This design was run with a modified .lib file in place of the original IHP SG13G2 PDK's. Gate delays, capacitances and power were changed (see the excerpt below), so these are not the results of the original IHP SG13G2. The PDK's .lef, .gds and wire RC files are unchanged.

--- src/rtl/uart_tx_frame_ctrl.sv ---
// UART transmit framer: start, DATA_WIDTH data bits (LSB first), optional parity, stop bit(s).
// Define UART_TX_STOP2_EN to append a second stop bit to every frame.
module uart_tx_frame_ctrl #(
    parameter int unsigned DATA_WIDTH = 8
) (
    input  logic                  CLK,
    input  logic                  RST,
    input  logic [DATA_WIDTH-1:0] P_DATA,
    input  logic                  Data_Valid,
    input  logic                  PAR_EN,
    input  logic                  par_bit,
    output logic                  TX_OUT,
    output logic                  Busy
);

    localparam int unsigned     CntW    = (DATA_WIDTH > 1) ? $clog2(DATA_WIDTH) : 1;
    localparam logic [CntW-1:0] CntLast = CntW'(DATA_WIDTH - 1);

    typedef enum logic [2:0] {
        StIdle   = 3'd0,
        StStart  = 3'd1,
        StData   = 3'd2,
        StParity = 3'd3,
`ifdef UART_TX_STOP2_EN
        StStop   = 3'd4,
        StStop2  = 3'd5
`else
        StStop   = 3'd4
`endif
    } state_e;

    state_e                state_q;
    logic [DATA_WIDTH-1:0] data_q;
    logic                  pen_q;
    logic                  par_q;
    logic [CntW-1:0]       cnt_q;

    always_ff @(posedge CLK or negedge RST) begin
        if (!RST) begin
            state_q <= StIdle;
            data_q  <= '0;
            pen_q   <= 1'b0;
            par_q   <= 1'b0;
            cnt_q   <= '0;
            TX_OUT  <= 1'b1;
            Busy    <= 1'b0;
        end else begin
            case (state_q)
                StIdle: begin
                    if (Data_Valid) begin
                        state_q <= StStart;
                        data_q  <= P_DATA;
                        pen_q   <= PAR_EN;
                        TX_OUT  <= 1'b0;
                        Busy    <= 1'b1;
                    end else begin
                        TX_OUT  <= 1'b1;
                        Busy    <= 1'b0;
                    end
                end
                StStart: begin
                    // Parity calculator output is settled by the end of the start bit.
                    par_q   <= par_bit;
                    cnt_q   <= '0;
                    state_q <= StData;
                    TX_OUT  <= data_q[0];
                    data_q  <= data_q >> 1;
                end
                StData: begin
                    if (cnt_q == CntLast) begin
                        state_q <= pen_q ? StParity : StStop;
                        TX_OUT  <= pen_q ? par_q : 1'b1;
                    end else begin
                        cnt_q   <= cnt_q + 1'b1;
                        TX_OUT  <= data_q[0];
                        data_q  <= data_q >> 1;
                    end
                end
                StParity: begin
                    state_q <= StStop;
                    TX_OUT  <= 1'b1;
                end
`ifdef UART_TX_STOP2_EN
                StStop: begin
                    state_q <= StStop2;
                    TX_OUT  <= 1'b1;
                end
                StStop2: begin
`else
                StStop: begin
`endif
                    // Last stop bit: a new request chains straight into the next start bit.
                    if (Data_Valid) begin
                        state_q <= StStart;
                        data_q  <= P_DATA;
                        pen_q   <= PAR_EN;
                        TX_OUT  <= 1'b0;
                        Busy    <= 1'b1;
                    end else begin
                        state_q <= StIdle;
                        TX_OUT  <= 1'b1;
                        Busy    <= 1'b0;
                    end
                end
                default: begin
                    state_q <= StIdle;
                    TX_OUT  <= 1'b1;
                    Busy    <= 1'b0;
                end
            endcase
        end
    end

endmodule

--- config.mk ---
export PLATFORM = ihp-sg13g2
export DESIGN_NAME = uart_tx_frame_ctrl
export DESIGN_NICKNAME = d
export VERILOG_FILES = /design/src/rtl/uart_tx_frame_ctrl.sv
export SDC_FILE = /design/constraint.sdc
export NUM_CORES = 1
export LEC_CHECK = 0
export ABC_AREA = 0
export BUFFER_PORTS_ARGS = -buffer_cell sg13g2_buf_1
export CORE_UTILIZATION = 40
export DETAILED_ROUTE_END_ITERATION = 8
export LIB_FILES = /design/modified/sg13g2_stdcell_typ_1p20V_25C.lib
export PLACE_DENSITY_LB_ADDON = 0.08
export SYNTH_ARGS = -nofsm -noshare
export SYNTH_HDL_FRONTEND = slang
export SYNTH_SLANG_ARGS = --single-unit
export TNS_END_PERCENT = 10
--- constraint.sdc ---
create_clock -name CLK -period 1.3 [get_ports CLK]
set_input_delay 0.39 -clock CLK [delete_from_list [all_inputs] [get_ports CLK]]
set_output_delay 0.39 -clock CLK [all_outputs]
set_load 0.02 [all_outputs]
--- ihp-sg13g2_excerpts/config.mk ---
# From ihp-sg13g2/config.mk (excerpt)
# A value set with ?= is a default, which the design's own settings replace.
export DONT_USE_CELLS += \
sg13g2_lgcp_1 \
sg13g2_sighold \
sg13g2_slgcp_1 \
sg13g2_dfrbp_2
export CORE_MARGIN ?= 17.5
export PLACE_DENSITY ?= 0.65
export MIN_ROUTING_LAYER    ?= Metal2
export MAX_ROUTING_LAYER    ?= Metal5
--- ihp-sg13g2_excerpts/tech.lef ---
# From ihp-sg13g2/lef/sg13g2_tech.lef (excerpt)
LAYER Metal2
  TYPE ROUTING ;
  DIRECTION VERTICAL ;
  PITCH 0.48 ;
  WIDTH 0.20 ;
END Metal2
LAYER Metal3
  TYPE ROUTING ;
  DIRECTION HORIZONTAL ;
  PITCH 0.42 ;
  WIDTH 0.20 ;
END Metal3
LAYER Metal4
  TYPE ROUTING ;
  DIRECTION VERTICAL ;
  PITCH 0.48 ;
  WIDTH 0.20 ;
END Metal4
LAYER Metal5
  TYPE ROUTING ;
  DIRECTION HORIZONTAL ;
  PITCH 0.42 ;
  WIDTH 0.20 ;
END Metal5
# From ihp-sg13g2/lef/sg13g2_stdcell.lef (excerpt)
SITE CoreSite
  CLASS CORE ;
  SIZE 0.48 BY 3.78 ;
END CoreSite
--- ihp-sg13g2_excerpts/setRC.tcl ---
# From ihp-sg13g2/setRC.tcl (excerpt)
# kohm/um and pF/um, for estimates until the routed wires are extracted.
set_layer_rc -layer Metal2 -resistance 2.53519E-03 -capacitance 1.69121E-04
set_layer_rc -layer Metal3 -resistance 1.54329E-03 -capacitance 1.82832E-04
set_layer_rc -layer Metal4 -resistance 6.31424E-04 -capacitance 1.66454E-04
set_layer_rc -layer Metal5 -resistance 6.84051E-04 -capacitance 8.57431E-05
set_wire_rc -signal -resistance 2.07259E-03 -capacitance 1.73072E-04
set_wire_rc -clock -resistance 2.48603E-03 -capacitance 1.44812E-04
--- ihp-sg13g2_excerpts/modified/cells.lib ---
/* Modified .lib (not the original IHP SG13G2 values) */
/* An excerpt, not the whole library; the values are the modified ones that the flow read. Cells:
   for some kinds of gate, the type with the most instances after synthesis of run 1. It also covers
   part of the worst setup path after synthesis of run 1. Delay tables are given for some arcs of
   that path, cut to the rows and columns near its slews and loads. Where several tables fit an
   arc's edges, the slowest sets its delay; tables that set no delay on this path are left out. The
   other tables are samples, cut to their first index points. Everything else is left out. */
/* /design/modified/sg13g2_stdcell_typ_1p20V_25C.lib (modified) */
library (sg13g2_stdcell_typ_1p20V_25C) {
  delay_model : table_lookup;
  capacitive_load_unit (1,pf);
  leakage_power_unit : "1pW";
  time_unit : "1ns";
  voltage_unit : "1V";
  input_threshold_pct_fall : 50;
  input_threshold_pct_rise : 50;
  nom_voltage : 1.2;
  output_threshold_pct_fall : 50;
  output_threshold_pct_rise : 50;
  slew_lower_threshold_pct_fall : 20;
  slew_lower_threshold_pct_rise : 20;
  slew_upper_threshold_pct_fall : 80;
  slew_upper_threshold_pct_rise : 80;
  power_lut_template (POWER_7x7ds1) {
    variable_1 : input_transition_time;
    variable_2 : total_output_net_capacitance;
  }
  lu_table_template (TIMING_DELAY_7x7ds1) {
    variable_1 : input_net_transition;
    variable_2 : total_output_net_capacitance;
  }
  power_lut_template (passive_POWER_7x1ds1) {
    variable_1 : input_transition_time;
  }
  cell (sg13g2_a21oi_1) {
    area : 9.072;
    cell_leakage_power : 113.332;
    pin (Y) {
      direction : "output";
      function : "!((A1*A2)+B1)";
      internal_power () {
        related_pin : "B1";
        rise_power (POWER_7x7ds1) {
          index_1 ("0.0186, 0.0966, 0.174");
          index_2 ("0.001, 0.0234");
          values ( \
            "0.00213864, 0.00256534", \
            "0.00208195, 0.00232801", \
            "0.00222881, 0.00225501" \
          );
        }
      }
    }
    pin (A1) {
      direction : "input";
      capacitance : 0.00358656;
      rise_capacitance : 0.00355324;
      fall_capacitance : 0.00361988;
    }
    pin (A2) {
      direction : "input";
      capacitance : 0.00362889;
      rise_capacitance : 0.00368403;
      fall_capacitance : 0.00357376;
    }
    pin (B1) {
      direction : "input";
      capacitance : 0.00342517;
      rise_capacitance : 0.00350907;
      fall_capacitance : 0.00334127;
    }
  }
  cell (sg13g2_a21oi_2) {
    area : 14.5152;
    pin (Y) {
      direction : "output";
      function : "!((A1*A2)+B1)";
      timing () {
        related_pin : "A1";
        timing_sense : negative_unate;
        timing_type : combinational;
        cell_rise (TIMING_DELAY_7x7ds1) {
          index_1 ("0.0186, 0.0966, 0.174");
          index_2 ("0.001, 0.0468, 0.078");
          values ( \
            "0.0452506, 0.189231, 0.285142", \
            "0.0713358, 0.223547, 0.319945", \
            "0.085054, 0.252302, 0.349913" \
          );
        }
      }
    }
    pin (A1) {
      direction : "input";
      capacitance : 0.00691752;
      rise_capacitance : 0.00685215;
      fall_capacitance : 0.00698287;
    }
    pin (A2) {
      direction : "input";
      capacitance : 0.00723553;
      rise_capacitance : 0.00734392;
      fall_capacitance : 0.00712715;
    }
    pin (B1) {
      direction : "input";
      capacitance : 0.00671173;
      rise_capacitance : 0.00688016;
      fall_capacitance : 0.00654329;
    }
  }
  cell (sg13g2_and3_2) {
    area : 12.7008;
    cell_leakage_power : 217.498;
    pin (X) {
      direction : "output";
      function : "(A*B*C)";
      timing () {
        related_pin : "A";
        timing_sense : positive_unate;
        timing_type : combinational;
        cell_rise (TIMING_DELAY_7x7ds1) {
          index_1 ("0.0186, 0.0966, 0.174");
          index_2 ("0.001, 0.0468");
          values ( \
            "0.126627, 0.226722", \
            "0.165755, 0.266604", \
            "0.196788, 0.299404" \
          );
        }
      }
    }
    pin (A) {
      direction : "input";
      capacitance : 0.00298872;
      rise_capacitance : 0.00298435;
      fall_capacitance : 0.00299308;
    }
    pin (B) {
      direction : "input";
      capacitance : 0.00295303;
      rise_capacitance : 0.00300787;
      fall_capacitance : 0.0028982;
    }
    pin (C) {
      direction : "input";
      capacitance : 0.00295757;
      rise_capacitance : 0.00302557;
      fall_capacitance : 0.00288957;
    }
  }
  cell (sg13g2_buf_8) {
    area : 23.5872;
    cell_leakage_power : 734.251;
    pin (X) {
      direction : "output";
      function : "A";
      timing () {
        related_pin : "A";
        timing_sense : positive_unate;
        timing_type : combinational;
        cell_rise (TIMING_DELAY_7x7ds1) {
          index_1 ("0.0186, 0.0966, 0.174");
          index_2 ("0.001, 0.1872");
          values ( \
            "0.0430202, 0.0991075", \
            "0.0721324, 0.129125", \
            "0.0910725, 0.149577" \
          );
        }
      }
    }
    pin (A) {
      direction : "input";
      capacitance : 0.0104503;
      rise_capacitance : 0.0106248;
      fall_capacitance : 0.0102757;
    }
  }
  cell (sg13g2_dfrbpq_1) {
    area : 48.9888;
    cell_leakage_power : 653.46;
    pin (Q) {
      direction : "output";
      function : "IQ";
      timing () {
        related_pin : "CLK";
        timing_sense : non_unate;
        timing_type : rising_edge;
        cell_fall (TIMING_DELAY_7x7ds1) {
          index_1 ("0.0186, 0.0966, 0.174");
          index_2 ("0.0234, 0.039");
          values ( \
            "0.184024, 0.214483", \
            "0.217231, 0.247811", \
            "0.239454, 0.270001" \
          );
        }
      }
    }
    pin (CLK) {
      direction : "input";
      capacitance : 0.00301895;
      rise_capacitance : 0.00323659;
      fall_capacitance : 0.00276504;
      internal_power () {
        rise_power (passive_POWER_7x1ds1) {
          index_1 ("0.0186, 0.0966, 0.174");
          values ( \
            "0.0146922, 0.0141785, 0.0142136" \
          );
        }
      }
    }
    pin (D) {
      direction : "input";
      capacitance : 0.00154739;
      rise_capacitance : 0.00153639;
      fall_capacitance : 0.00155839;
    }
    pin (RESET_B) {
      direction : "input";
      capacitance : 0.00554446;
      rise_capacitance : 0.00555528;
      fall_capacitance : 0.00553543;
    }
    ff (IQ,IQN) {
      clear : "RESET_B'";
      clocked_on : "CLK";
      next_state : "D";
    }
  }
  cell (sg13g2_inv_1) {
    area : 5.4432;
    cell_leakage_power : 39.692;
    pin (Y) {
      direction : "output";
      function : "!(A)";
      timing () {
        related_pin : "A";
        timing_sense : negative_unate;
        timing_type : combinational;
        cell_rise (TIMING_DELAY_7x7ds1) {
          index_1 ("0.0186, 0.0966, 0.174");
          index_2 ("0.001, 0.0234, 0.039");
          values ( \
            "0.0207703, 0.0857459, 0.129418", \
            "0.0402317, 0.128653, 0.174065", \
            "0.0499539, 0.16264, 0.213349" \
          );
        }
      }
    }
    pin (A) {
      direction : "input";
      capacitance : 0.00263805;
      rise_capacitance : 0.00268566;
      fall_capacitance : 0.00259045;
    }
  }
  cell (sg13g2_mux2_1) {
    area : 18.144;
    cell_leakage_power : 327.631;
    pin (X) {
      direction : "output";
      function : "(!S*A0)+(S*A1)";
      timing () {
        related_pin : "A1";
        timing_sense : positive_unate;
        timing_type : combinational;
        cell_fall (TIMING_DELAY_7x7ds1) {
          index_1 ("0.0186, 0.0966");
          index_2 ("0.001, 0.0234, 0.039");
          values ( \
            "0.128031, 0.226734, 0.276256", \
            "0.169851, 0.269857, 0.319637" \
          );
        }
      }
      timing () {
        related_pin : "S";
        timing_sense : negative_unate;
        timing_type : combinational;
        when : "(A0 * !A1)";
        cell_fall (TIMING_DELAY_7x7ds1) {
          index_1 ("0.0966, 0.174, 0.3294, 0.6408");
          index_2 ("0.001, 0.0234");
          values ( \
            "0.227029, 0.314156", \
            "0.255111, 0.342082", \
            "0.295392, 0.382487", \
            "0.35431, 0.441437" \
          );
        }
      }
      internal_power () {
        related_pin : "S";
        rise_power (POWER_7x7ds1) {
          index_1 ("0.0186, 0.0966, 0.174");
          index_2 ("0.001, 0.0234, 0.039");
          values ( \
            "0.00862293, 0.0089845, 0.00901063", \
            "0.00853616, 0.00887939, 0.00893487", \
            "0.00850652, 0.00878249, 0.00884101" \
          );
        }
      }
    }
    pin (A0) {
      direction : "input";
      capacitance : 0.00289177;
      rise_capacitance : 0.00293593;
      fall_capacitance : 0.0028476;
    }
    pin (A1) {
      direction : "input";
      capacitance : 0.00299999;
      rise_capacitance : 0.00304398;
      fall_capacitance : 0.00295601;
    }
    pin (S) {
      direction : "input";
      capacitance : 0.00525232;
      rise_capacitance : 0.00530045;
      fall_capacitance : 0.00520419;
    }
  }
  cell (sg13g2_nand2_1) {
    area : 7.2576;
    cell_leakage_power : 61.7467;
    pin (Y) {
      direction : "output";
      function : "!(A*B)";
    }
    pin (A) {
      direction : "input";
      capacitance : 0.00291479;
      rise_capacitance : 0.00295692;
      fall_capacitance : 0.00287266;
    }
    pin (B) {
      direction : "input";
      capacitance : 0.0030079;
      rise_capacitance : 0.00312699;
      fall_capacitance : 0.0028888;
    }
  }
  cell (sg13g2_nand2b_2) {
    area : 14.5152;
    pin (Y) {
      direction : "output";
      function : "!(!A_N*B)";
      timing () {
        related_pin : "A_N";
        timing_sense : positive_unate;
        timing_type : combinational;
        cell_fall (TIMING_DELAY_7x7ds1) {
          index_1 ("0.0186, 0.0966");
          index_2 ("0.001, 0.0468");
          values ( \
            "0.104425, 0.233409", \
            "0.15176, 0.281022" \
          );
        }
      }
    }
    pin (A_N) {
      direction : "input";
      capacitance : 0.00222168;
      rise_capacitance : 0.00225441;
      fall_capacitance : 0.00218895;
    }
    pin (B) {
      direction : "input";
      capacitance : 0.00567182;
      rise_capacitance : 0.00576546;
      fall_capacitance : 0.00557817;
    }
  }
  cell (sg13g2_nor2_1) {
    area : 7.2576;
    cell_leakage_power : 52.2418;
    pin (Y) {
      direction : "output";
      function : "!(A+B)";
      timing () {
        related_pin : "A";
        timing_sense : negative_unate;
        timing_type : combinational;
        cell_rise (TIMING_DELAY_7x7ds1) {
          index_1 ("0.0186, 0.0966");
          index_2 ("0.001, 0.0234, 0.039");
          values ( \
            "0.030622, 0.126229, 0.191768", \
            "0.0478957, 0.148949, 0.214708" \
          );
        }
      }
    }
    pin (A) {
      direction : "input";
      capacitance : 0.00374004;
      rise_capacitance : 0.00370498;
      fall_capacitance : 0.00377509;
    }
    pin (B) {
      direction : "input";
      capacitance : 0.00359044;
      rise_capacitance : 0.00368111;
      fall_capacitance : 0.00349977;
    }
  }
  cell (sg13g2_o21ai_1) {
    area : 9.072;
    cell_leakage_power : 127.906;
    pin (Y) {
      direction : "output";
      function : "!((A1+A2)*B1)";
      timing () {
        related_pin : "A1";
        timing_sense : negative_unate;
        timing_type : combinational;
        cell_rise (TIMING_DELAY_7x7ds1) {
          index_1 ("0.0186, 0.0966, 0.174");
          index_2 ("0.001, 0.0234, 0.039");
          values ( \
            "0.0554784, 0.18561, 0.274717", \
            "0.0791391, 0.212507, 0.301848", \
            "0.0945237, 0.235525, 0.325193" \
          );
        }
      }
    }
    pin (A1) {
      direction : "input";
      capacitance : 0.00387728;
      rise_capacitance : 0.00398381;
      fall_capacitance : 0.00377076;
    }
    pin (A2) {
      direction : "input";
      capacitance : 0.00384169;
      rise_capacitance : 0.00405667;
      fall_capacitance : 0.00362671;
    }
    pin (B1) {
      direction : "input";
      capacitance : 0.00369107;
      rise_capacitance : 0.00379456;
      fall_capacitance : 0.00358759;
    }
  }
  cell (sg13g2_or4_1) {
    area : 14.5152;
    cell_leakage_power : 94.3228;
    pin (X) {
      direction : "output";
      function : "(A+B+C+D)";
      timing () {
        related_pin : "A";
        timing_sense : positive_unate;
        timing_type : combinational;
        cell_rise (TIMING_DELAY_7x7ds1) {
          index_1 ("0.0186, 0.0966, 0.174");
          index_2 ("0.001, 0.0234, 0.039");
          values ( \
            "0.070252, 0.142679, 0.188631", \
            "0.115055, 0.187323, 0.233291", \
            "0.146015, 0.219567, 0.265367" \
          );
        }
      }
    }
    pin (A) {
      direction : "input";
      capacitance : 0.00282076;
      rise_capacitance : 0.00283511;
      fall_capacitance : 0.0028064;
    }
    pin (B) {
      direction : "input";
      capacitance : 0.00272189;
      rise_capacitance : 0.00276015;
      fall_capacitance : 0.00268365;
    }
    pin (C) {
      direction : "input";
      capacitance : 0.00268619;
      rise_capacitance : 0.00274175;
      fall_capacitance : 0.00263063;
    }
    pin (D) {
      direction : "input";
      capacitance : 0.0025967;
      rise_capacitance : 0.00271036;
      fall_capacitance : 0.00248303;
    }
  }
}
# results with the modified .lib
## Word-level counts from Yosys, hierarchy flattened

Cells that the tools add are included.

| word-level totals | value |
|---|---|
| word-level logic and storage cells | 42 |
| register bits | 18 |
| output and inout port bits | 2 |

| operators by class | value |
|---|---|
| equal/unequal tests | 9 |
| reductions and logical operators | 9 |
| add/sub/neg operators | 1 |
| mux-type cells | 16 |

Operators by type and width:

| cell | count |
|---|---|
| $pmux W8 S3 | 1 |
| $mux W8 | 2 |
| $pmux W3 S5 | 1 |
| $mux W3 | 4 |
| $eq A3 B2 Y1 const B | 2 |
| $eq A3 B3 Y1 const B | 2 |
| $ne A2 B2 Y1 const B | 3 |
| $pmux W3 S2 | 1 |
| $reduce_and A2 Y1 | 3 |
| $mux W1 | 5 |
| $add A3 B1 Y3 const B | 1 |
| $eq A3 B1 Y1 const B | 1 |
| $logic_not A3 Y1 | 1 |
| $pmux W1 S3 | 1 |
| $reduce_and A3 Y1 | 1 |
| $reduce_bool A3 Y1 | 1 |
| $reduce_or A3 Y1 | 1 |
| $ne A2 B1 Y1 const B | 1 |
| $pmux W1 S2 | 1 |
| $reduce_bool A2 Y1 | 1 |
| $reduce_or A2 Y1 | 1 |

## Logic depth before layout (Yosys ltp)

Gate-level depths: netlist of run 1.

| depth | value |
|---|---|
| word-level depth | 4 |
| depth in mapped cells | 6 |
| depth with buffers taken out | 4 |

## Least setup slack after synthesis of run 1

OpenSTA, ideal clock, no wires.

| timing path | value |
|---|---|
| kind | reg-to-reg |
| from | register state_q[1] |
| to | register data_q[0] |
| period minus slack after synthesis | 1.109 ns |
| path buffers | 0 |
| setup slack | 0.191 ns |
| required time | 1.189 ns |
| stages on the path, launching flop included | 5 |
| data arrival time | 0.998 ns |
| cell sequence | dfrbpq_1 > nand2b_2 > a21oi_2 > mux2_1 > mux2_1 |

| between the ends | value |
|---|---|
| word-level cells in the longest chain between the ends | 4 |
| elaborated cells on any way between the ends | 10 |

RTL lines:

| item | line | text |
|---|---|---|
| start: declaration | 32 | `state_e state_q;` |
| start signal: assignment | 40 | `state_q <= StIdle;` |
| start signal: assignment | 51 | `state_q <= StStart;` |
| start signal: assignment | 65 | `state_q <= StData;` |
| $eq A3 B3 Y1 / $logic_not A3 Y1 (equally long branches) | 48 | `case (state_q)` |
| $reduce_or A2 Y1 (no source line) | -- |  |
| $ne A2 B1 Y1 (no source line) / $reduce_bool A3 Y1 (equally long branches) | -- |  |
| $reduce_and A3 Y1 (no source line) | -- |  |
| end signal: assignment | 67 | `data_q <= data_q >> 1;` |
| end signal: assignment | 76 | `data_q <= data_q >> 1;` |
| end: declaration | 33 | `logic [DATA_WIDTH-1:0] data_q;` |

Several ways; a longest one is shown, not always the timed one.
A chain may end at the register's enable or synchronous reset.

## Worst setup path in the final report of run 1

| timing path | value |
|---|---|
| from | register state_q[0] |
| to | register data_q[0] |

Same word-level chain as after synthesis.

## The excerpt's cells in the synthesized netlist of run 1

Instances and area:

| cell type | count | area (µm²) |
|---|---|---|
| dfrbpq_1 | 18 | 881.8 |
| mux2_1 | 18 | 326.6 |
| a21oi_1 | 6 | 54.4 |
| nand2_1 | 5 | 36.3 |
| nor2_1 | 5 | 36.3 |
| inv_1 | 5 | 27.2 |
| a21oi_2 | 2 | 29.0 |
| nand2b_2 | 2 | 29.0 |
| o21ai_1 | 2 | 18.1 |
| buf_8 | 1 | 23.6 |
| or4_1 | 1 | 14.5 |
| and3_2 | 1 | 12.7 |
| types not in the excerpt (10) | 18 | 188.7 |
| total | 84 | 1678.3 |

## Worst setup path after synthesis of run 1, arc by arc

OpenSTA, ideal clock, no wires.

| launch | value |
|---|---|
| kind | reg-to-reg |
| clock arrival at the launching flip-flop | 0.0000 ns |

Arcs:

| cell type | arc | transitions | input transition (ns) | fanout | load (pF) | arc delay (ns) | arrival at the output (ns) |
|---|---|---|---|---|---|---|---|
| dfrbpq_1 | CLK to Q | rise to fall | 0.0000 | 8 | 0.0287 | 0.1865 | 0.1865 |
| nand2b_2 | A_N to Y | fall to fall | 0.0832 | 4 | 0.0177 | 0.1907 | 0.3772 |
| a21oi_2 | A1 to Y | fall to rise | 0.0996 | 8 | 0.0408 | 0.2046 | 0.5818 |
| mux2_1 | S to X | rise to fall | 0.2058 | 1 | 0.0030 | 0.2710 | 0.8528 |
| mux2_1 | A1 to X | fall to fall | 0.0465 | 1 | 0.0016 | 0.1454 | 0.9982 |

| at the end point | value |
|---|---|
| data arrival time | 0.9982 ns |
| required time | 1.1894 ns |
| setup slack | 0.1912 ns |

# results with the modified .lib
==> results.py, run 1 <==
metrics = {
    "critical_path": {
        "stage_delay_of_the_slowest_cell_on_the_critical_path_ps": 240,
        "dominant_cell_type_by_count_on_the_critical_path": "mux2_1",
        "crit_start": "state_q[0]",
        "critical_path.endpoint_type": "flip-flop",
        "critPathRequiredTime_ps": 1340,
        "worst-setup-path-type": "reg -> reg",
        "slowest_stage": "mux2_1",
        "start_of_the_worst_register_to_register_path": "state_q[0]",
        "rrSetupSlack_ps": 160,
        "r2r_cells": 5,
        "crit_path_max_fanout": 8,
        "crit-reg2reg-capture": "data_q[0]",
        "cp-start-kind": "flip-flop",
        "critical_path_arrival_ps": 1180,
        "critPathCapture": "data_q[0]",
        "worstPathCellList": "nand2b_1 -> a21oi_2 -> buf_2 -> mux2_1 -> mux2_1",
    },
    "drt": {
        "metal2_length_mm": 1.289,
        "dr_wl_metal4_um": 18,
        "drt_first_pass_iters": 4,
        "wl_mm": 2.531,
        "wl_metal3_mm": 1.223,
        "detail_route.wl_per_cell_um": 23.01,
        "dr_total_vias": 641,
        "postRouteAntennaNets": 0,
        "via_per_inst": 5.827,
        "initialDrtViolationCount": 13,
        "drc_errors": 0,
    },
    "global_route": {
        "globalRouteTotalUtil_pct": 4.177,
        "first_pass_grt_wire_length_mm": 4.312,
        "grt_antenna_before_repair": 0,
        "first_global_vias": 760,
        "grt_max_degree": 9,
        "grt_overflow_total": 0,
    },
    "sta": {
        "period_share_pct": 87.59,
        "drv_fanout": 0,
        "fin_worst_skew_ps": 2.699,
        "finalCriticalPeriod_ps": 1139,
        "slew_headroom_pct": 92.57,
        "worst_slack_ps": 161.3,
        "finalSetupViolations": 0,
        "fmaxAchievable_mhz": 878.2,
        "worstMarginPinSlew_ps": 186.4,
        "setup_repair_after_global_routing_missed_its_margin": "no",
        "timing.final.max_slew_violations": 0,
        "timing.final.hold_violations": 0,
        "hold_slack_ps": 305.6,
        "setup_tns_ps": 0,
    },
    "logic_synthesis": {
        "synth-seq-cells": 18,
        "synth_cell_types": 22,
        "netlist_instances": 84,
        "synth_compound_gate_area_share_pct": 8.541,
        "area_fraction_of_the_dominant_cell_type_after_synthesis_pct": 52.54,
        "mappedNetlistNets": 97,
        "avgSynthCellArea_um2": 19.98,
        "synth_mux_area_share_pct": 19.46,
        "synth.cell_area_mm2": 0.001678,
        "synth.top_cells.by_area": "dfrbpq_1 (53%), mux2_1 (19%), a21oi_1 (3.2%)",
        "synth-simple-area-share_pct": 15.57,
        "yosysTopAreaCell": "dfrbpq_1",
        "yosys.area_share.xor_xnor_pct": 0,
        "count_of_yosys_warnings_during_synthesis": 1,
        "synth_comb_area_leader": "multiplexers",
        "synth-seq-area-share_pct": 52.54,
    },
    "power_and_ir_drop": {
        "switching_share_pct": 22.63,
        "seq_power_share_pct": 60.1,
        "leakage_uw": 0.1427,
        "clockPowerShare_pct": 9.4,
        "power.internal_uw": 2060,
        "switching_power_uw": 602.9,
        "irDropWorstVdd_mv": 8.173,
        "power_per_cell_area_mw_per_mm2": 1421,
        "pwr-share-comb_pct": 30.5,
    },
    "clock_network": {
        "cts_tree": "done",
        "hold_buffers": 0,
        "post_cts_repair_setup_buffers": 0,
        "clk_pin_slew_ps": 50,
        "cts_buffer_depth": 2,
        "tritoncts.num_buffers": 5,
        "h-tree-depth": 2,
        "cts-root-buf": "buf_2",
        "cts.repair.resized": 0,
        "numClockSinks": 18,
        "clk_latency_ps": 150,
    },
    "finish": {
        "area.growth.synth_to_final_pct": 11.68,
        "postLayoutCellArea_mm2": 0.001874,
        "insertedDiodeCount": 0,
        "multi_input_area_um2": 731.2,
        "final.fill_count": 231,
        "drive_above_1_share_pct": 15.45,
        "num-nets-final": 123,
        "storage_element_area_um2": 881.8,
    },
    "die": {
        "fp.dieW_um": 99.78,
        "die_h_um": 99.78,
        "initial_core_utilization_pct": 43.14,
        "placementRows": 16,
        "floorplan.core_area_mm2": 0.003890,
        "floorplan.io_pins": 15,
        "floorplan.die_area_mm2": 0.009955,
        "tap_cells": 0,
    },
    "worst_hold_path": {
        "worst_hold_path_type": "reg -> reg",
        "hold_path_startpoint": "cnt_q[1]",
    },
    "placed_design": {
        "hpwlAfterDp_mm": 1.907,
        "detailed_place.area_mm2": 0.001811,
        "placement.setup.worst_slack_ps": 78.10,
        "gp_congestion": 0.4705,
        "io_buffers": 14,
    },
    "run": {
        "maxCapViolations": 0,
    },
    "status": {
        "status": "finished clean",
    },
}
synthesized netlist by cell type:
cell,number
a21o_1,1
a21oi_1,6
a21oi_2,2
a221oi_1,2
and2_1,1
and3_2,1
buf_4,1
buf_8,1
dfrbpq_1,18
inv_1,5
mux2_1,18
nand2_1,5
nand2_2,2
nand2b_1,2
nand2b_2,2
nor2_1,5
nor2_2,1
nor2b_1,3
nor3_1,4
o21ai_1,2
or2_1,1
or4_1,1
worst max-delay path, delay by kind of cell (launching register included):
kind            cells  cell delay, ps
compound gates      1             100
buf+inv             1             120
simple gates        1             190
mux                 2             400
flops               1             220
stage by stage:
stage,instances,power [uW],utilization (%)
floorplan,84,2241,-
global placement,103,2424,46.55
detailed placement,103,2438,46.55
CTS,110,2680,48.18
global route,110,2803,48.18
finish,110,2663,48.18
registers in the layout, indices dropped and copies added (netlist names):
name / count
data_q: 8
Busy: 1
pen_q: 1
state_q: 3
par_q: 1
cnt_q: 3
TX_OUT: 1
power groups by stage:
stage	combinational, uW	clock [uW]	sequential (uW)
6_report	812	249	1600
2_1_floorplan	636	0	1610
4_1_cts	820	254	1610
5_1_grt	898	275	1630
3_5_place_dp	819	0	1620
3_3_place_gp	811	0	1610
kinds of logic after synthesis:
kind of cell | Yosys count
flip-flops | 18
buffers and inverters | 7
AND/OR/NAND/NOR | 28
AO/OA/AOI/OAI | 13
multiplexers | 18
cell usage in the layout (no fill, tap or decap), drive strengths merged:
cell type,count
dfrbpq,18
a21oi,8
a21o,1
buf,28
nor3,4
o21ai,2
and2,1
and3,1
nand2b,4
or2,1
mux2,18
a221oi,2
inv,5
nor2,6
nor2b,3
or4,1
nand2,7
worst min-delay path by stage:
stage | endpoint | slack, ps | depth (start not counted)
2_1_floorplan | cnt_q[1] | 270 | 2
3_3_place_gp | cnt_q[1] | 290 | 2
3_5_place_dp | cnt_q[1] | 290 | 2
4_1_cts | cnt_q[1] | 300 | 2
5_1_grt | cnt_q[2] | 340 | 2
6_report | cnt_q[1] | 310 | 2
area by class of cell:
type | instances | share of cell area [%]
inverters | 5 | 1.452
repair buffers | 21 | 9.100
clock buffers | 7 | 3.388
flip-flops and latches | 18 | 47.05
multi-input cells | 59 | 39.01
metal layers:
metal	track usage, %	vias to the layer above	share of wire, %
Metal1	-	355	-
Metal2	9.564	279	51
Metal3	7.381	7	48
Metal4	0	0	0.71
Metal5	0	-	0
Note: power is estimated with default switching activity, not from simulation.
==> run 2, diff against run 1 <==
==> constraint.sdc (replaced) <==
create_clock -name CLK -period 1.11 [get_ports CLK]
set_input_delay 0.333 -clock CLK [delete_from_list [all_inputs] [get_ports CLK]]
set_output_delay 0.333 -clock CLK [all_outputs]
set_load 0.02 [all_outputs]
# results with the modified .lib
==> run 2 against run 1 <==
Compared with the run above: hold slack improved by 17 ps; critical path depth unchanged; cell count rose by 6.4%; cell area up 3.5%; wire length rose by 5.5%; total power grew 20%; via count grew 7.8%; core utilization up 1.7 points; sequential share of layout area decreased by 1.4 points; register-to-register slack got worse by 80 ps; combinational power up 26%; global-route usage increased by 0.13 points.
==> results.py, run 2 (synthesis gave the netlist of run 1 again) <==
metrics = {
    "drt": {
        "dr_total_vias": 691,
        "initialDrtViolationCount": 11,
        "drc_errors": 0,
        "via_per_inst": 5.906,
        "detail_route.wl_per_cell_um": 22.81,
        "drt_first_pass_iters": 2,
        "wl_mm": 2.669,
        "postRouteAntennaNets": 0,
    },
    "global_route": {
        "first_global_vias": 759,
        "grt_max_degree": 9,
        "globalRouteTotalUtil_pct": 4.306,
        "grt_overflow_total": 0,
        "first_pass_grt_wire_length_mm": 4.420,
        "grt_antenna_before_repair": 0,
    },
    "sta": {
        "timing.final.max_slew_violations": 0,
        "period_share_pct": 92.93,
        "fin_worst_skew_ps": 5.064,
        "finalCriticalPeriod_ps": 1032,
        "hold_slack_ps": 322.8,
        "worstMarginPinSlew_ps": 189.3,
        "slew_headroom_pct": 92.45,
        "setup_repair_after_global_routing_missed_its_margin": "no",
        "fmaxAchievable_mhz": 969.4,
        "drv_fanout": 0,
        "finalSetupViolations": 0,
        "timing.final.hold_violations": 0,
    },
    "finish": {
        "insertedDiodeCount": 0,
        "layout.cells.most_common": "buf_1",
        "leading_cell_types_in_the_layout_fill_and_taps_excluded": "buf_1 (26), mux2_1 (18), dfrbpq_1 (16), buf_2 (7), a21oi_1 (6)",
        "registers.top_by_ff_count": "data_q",
        "area.growth.synth_to_final_pct": 15.57,
        "largest_register_ff_count": 8,
        "top_regs": "data_q (8), cnt_q (3), state_q (3)",
        "num-nets-final": 130,
        "final-instance-count-excl-fill": 117,
        "final.fill_count": 229,
        "drive_above_1_share_pct": 17.09,
    },
    "run": {
        "maxCapViolations": 0,
    },
    "critical_path": {
        "critical_path.endpoint_type": "flip-flop",
        "crit_path_max_fanout": 8,
        "r2r_cells": 5,
        "critical_path_arrival_ps": 1070,
        "start_of_the_worst_register_to_register_path": "state_q[0]",
        "cp-start-kind": "flip-flop",
        "worst-setup-path-type": "reg -> reg",
        "critPathRequiredTime_ps": 1150,
        "crit-reg2reg-capture": "data_q[1]",
        "rrSetupSlack_ps": 80,
    },
    "worst_hold_path": {
        "hold_path_startpoint": "cnt_q[2]",
        "timing.hold.worst_endpoint": "cnt_q[2]",
        "worst_hold_path_type": "reg -> reg",
        "min_path_cells": 2,
    },
    "clock_network": {
        "cts_tree": "done",
        "clk_latency_ps": 150,
        "hold_buffers": 0,
        "clk_pin_slew_ps": 50,
        "tritoncts.num_buffers": 5,
        "cts_buffer_depth": 2,
        "numClockSinks": 18,
        "h-tree-depth": 2,
        "cts-root-buf": "buf_2",
    },
    "power_and_ir_drop": {
        "irDropWorstVdd_mv": 15.55,
        "power_per_cell_area_mw_per_mm2": 1644,
        "leakage_uw": 0.1394,
    },
    "die": {
        "placementRows": 16,
        "floorplan.core_area_mm2": 0.003890,
        "floorplan.die_area_mm2": 0.009955,
        "die_h_um": 99.78,
        "fp.dieW_um": 99.78,
        "floorplan.io_pins": 15,
        "initial_core_utilization_pct": 43.14,
        "tap_cells": 0,
    },
    "placed_design": {
        "io_buffers": 14,
        "number_of_placed_cells_counting_well_taps": 109,
        "gp_congestion": 0.4704,
        "hpwlAfterDp_mm": 2.075,
    },
    "status": {
        "status": "finished clean",
    },
}
-- run 2: cell count changes in the layout (fill, tap and decap cells not counted), sizes merged --
cell  before  now
buf       28   35
-- run 2: layout make-up --
cell class / instances / area (um^2) / area share [%]
Multi-Input combinational cell: 59 / 736.6 / 37.98
Inverter: 5 / 27.22 / 1.403
Sequential cell: 18 / 885.4 / 45.65
Timing Repair Buffer: 28 / 226.8 / 11.69
Clock buffer: 7 / 63.50 / 3.274
-- run 2: metal layers --
metal	global-route usage (%)	wire (um)	share of wire (%)	vias to the layer above
Metal5	0	0	0	-
Metal4	0	19	0.71	0
Metal3	6.964	1248	47	6
Metal2	10.72	1401	52	316
Metal1	-	-	-	369
-- run 2: through the flow --
stage	setup TNS (ps)	utilization (%)	setup slack (ps)	area, um^2	power (uW)
after floorplan	0	-	1.206	1678	2625
after global placement	-166.4	47.81	-22.93	1860	2874
after detailed placement	-247.5	47.81	-35.79	1860	2898
after CTS	0	49.44	16.33	1923	3191
after global routing	0	49.86	12.53	1940	3348
final	0	49.86	78.45	1940	3190
-- run 2: how the worst max path moves through the flow --
stage / start / to / slack (ps) / depth (start not counted)
3_3_place_gp: Data_Valid / data_q[1] / -20 / 6
2_1_floorplan: state_q[1] / data_q[0] / 1 / 4
6_report: state_q[0] / data_q[1] / 80 / 5
3_5_place_dp: Data_Valid / data_q[0] / -40 / 6
5_1_grt: state_q[0] / data_q[2] / 10 / 5
4_1_cts: state_q[0] / data_q[2] / 20 / 5
-- run 2: where the power goes --
group / switching (uW) / internal (uW) / total (uW)
Clock: 159 / 136 / 294
Sequential: 128 / 1750 / 1880
Combinational: 441 / 577 / 1020
-- run 2: worst max-delay path, cell delays in order (launching register included) --
cell      delay, ps
dfrbpq_2        200
nand2b_2        160
a21oi_2          90
buf_4           110
mux2_1          220
mux2_1          160
-- run 2: repair_timing --
item / 4_1_cts / 5_1_grt
gates resized for setup: 0 / 3
setup endpoints to repair: 0 / 7
setup buffers: 0 / 1
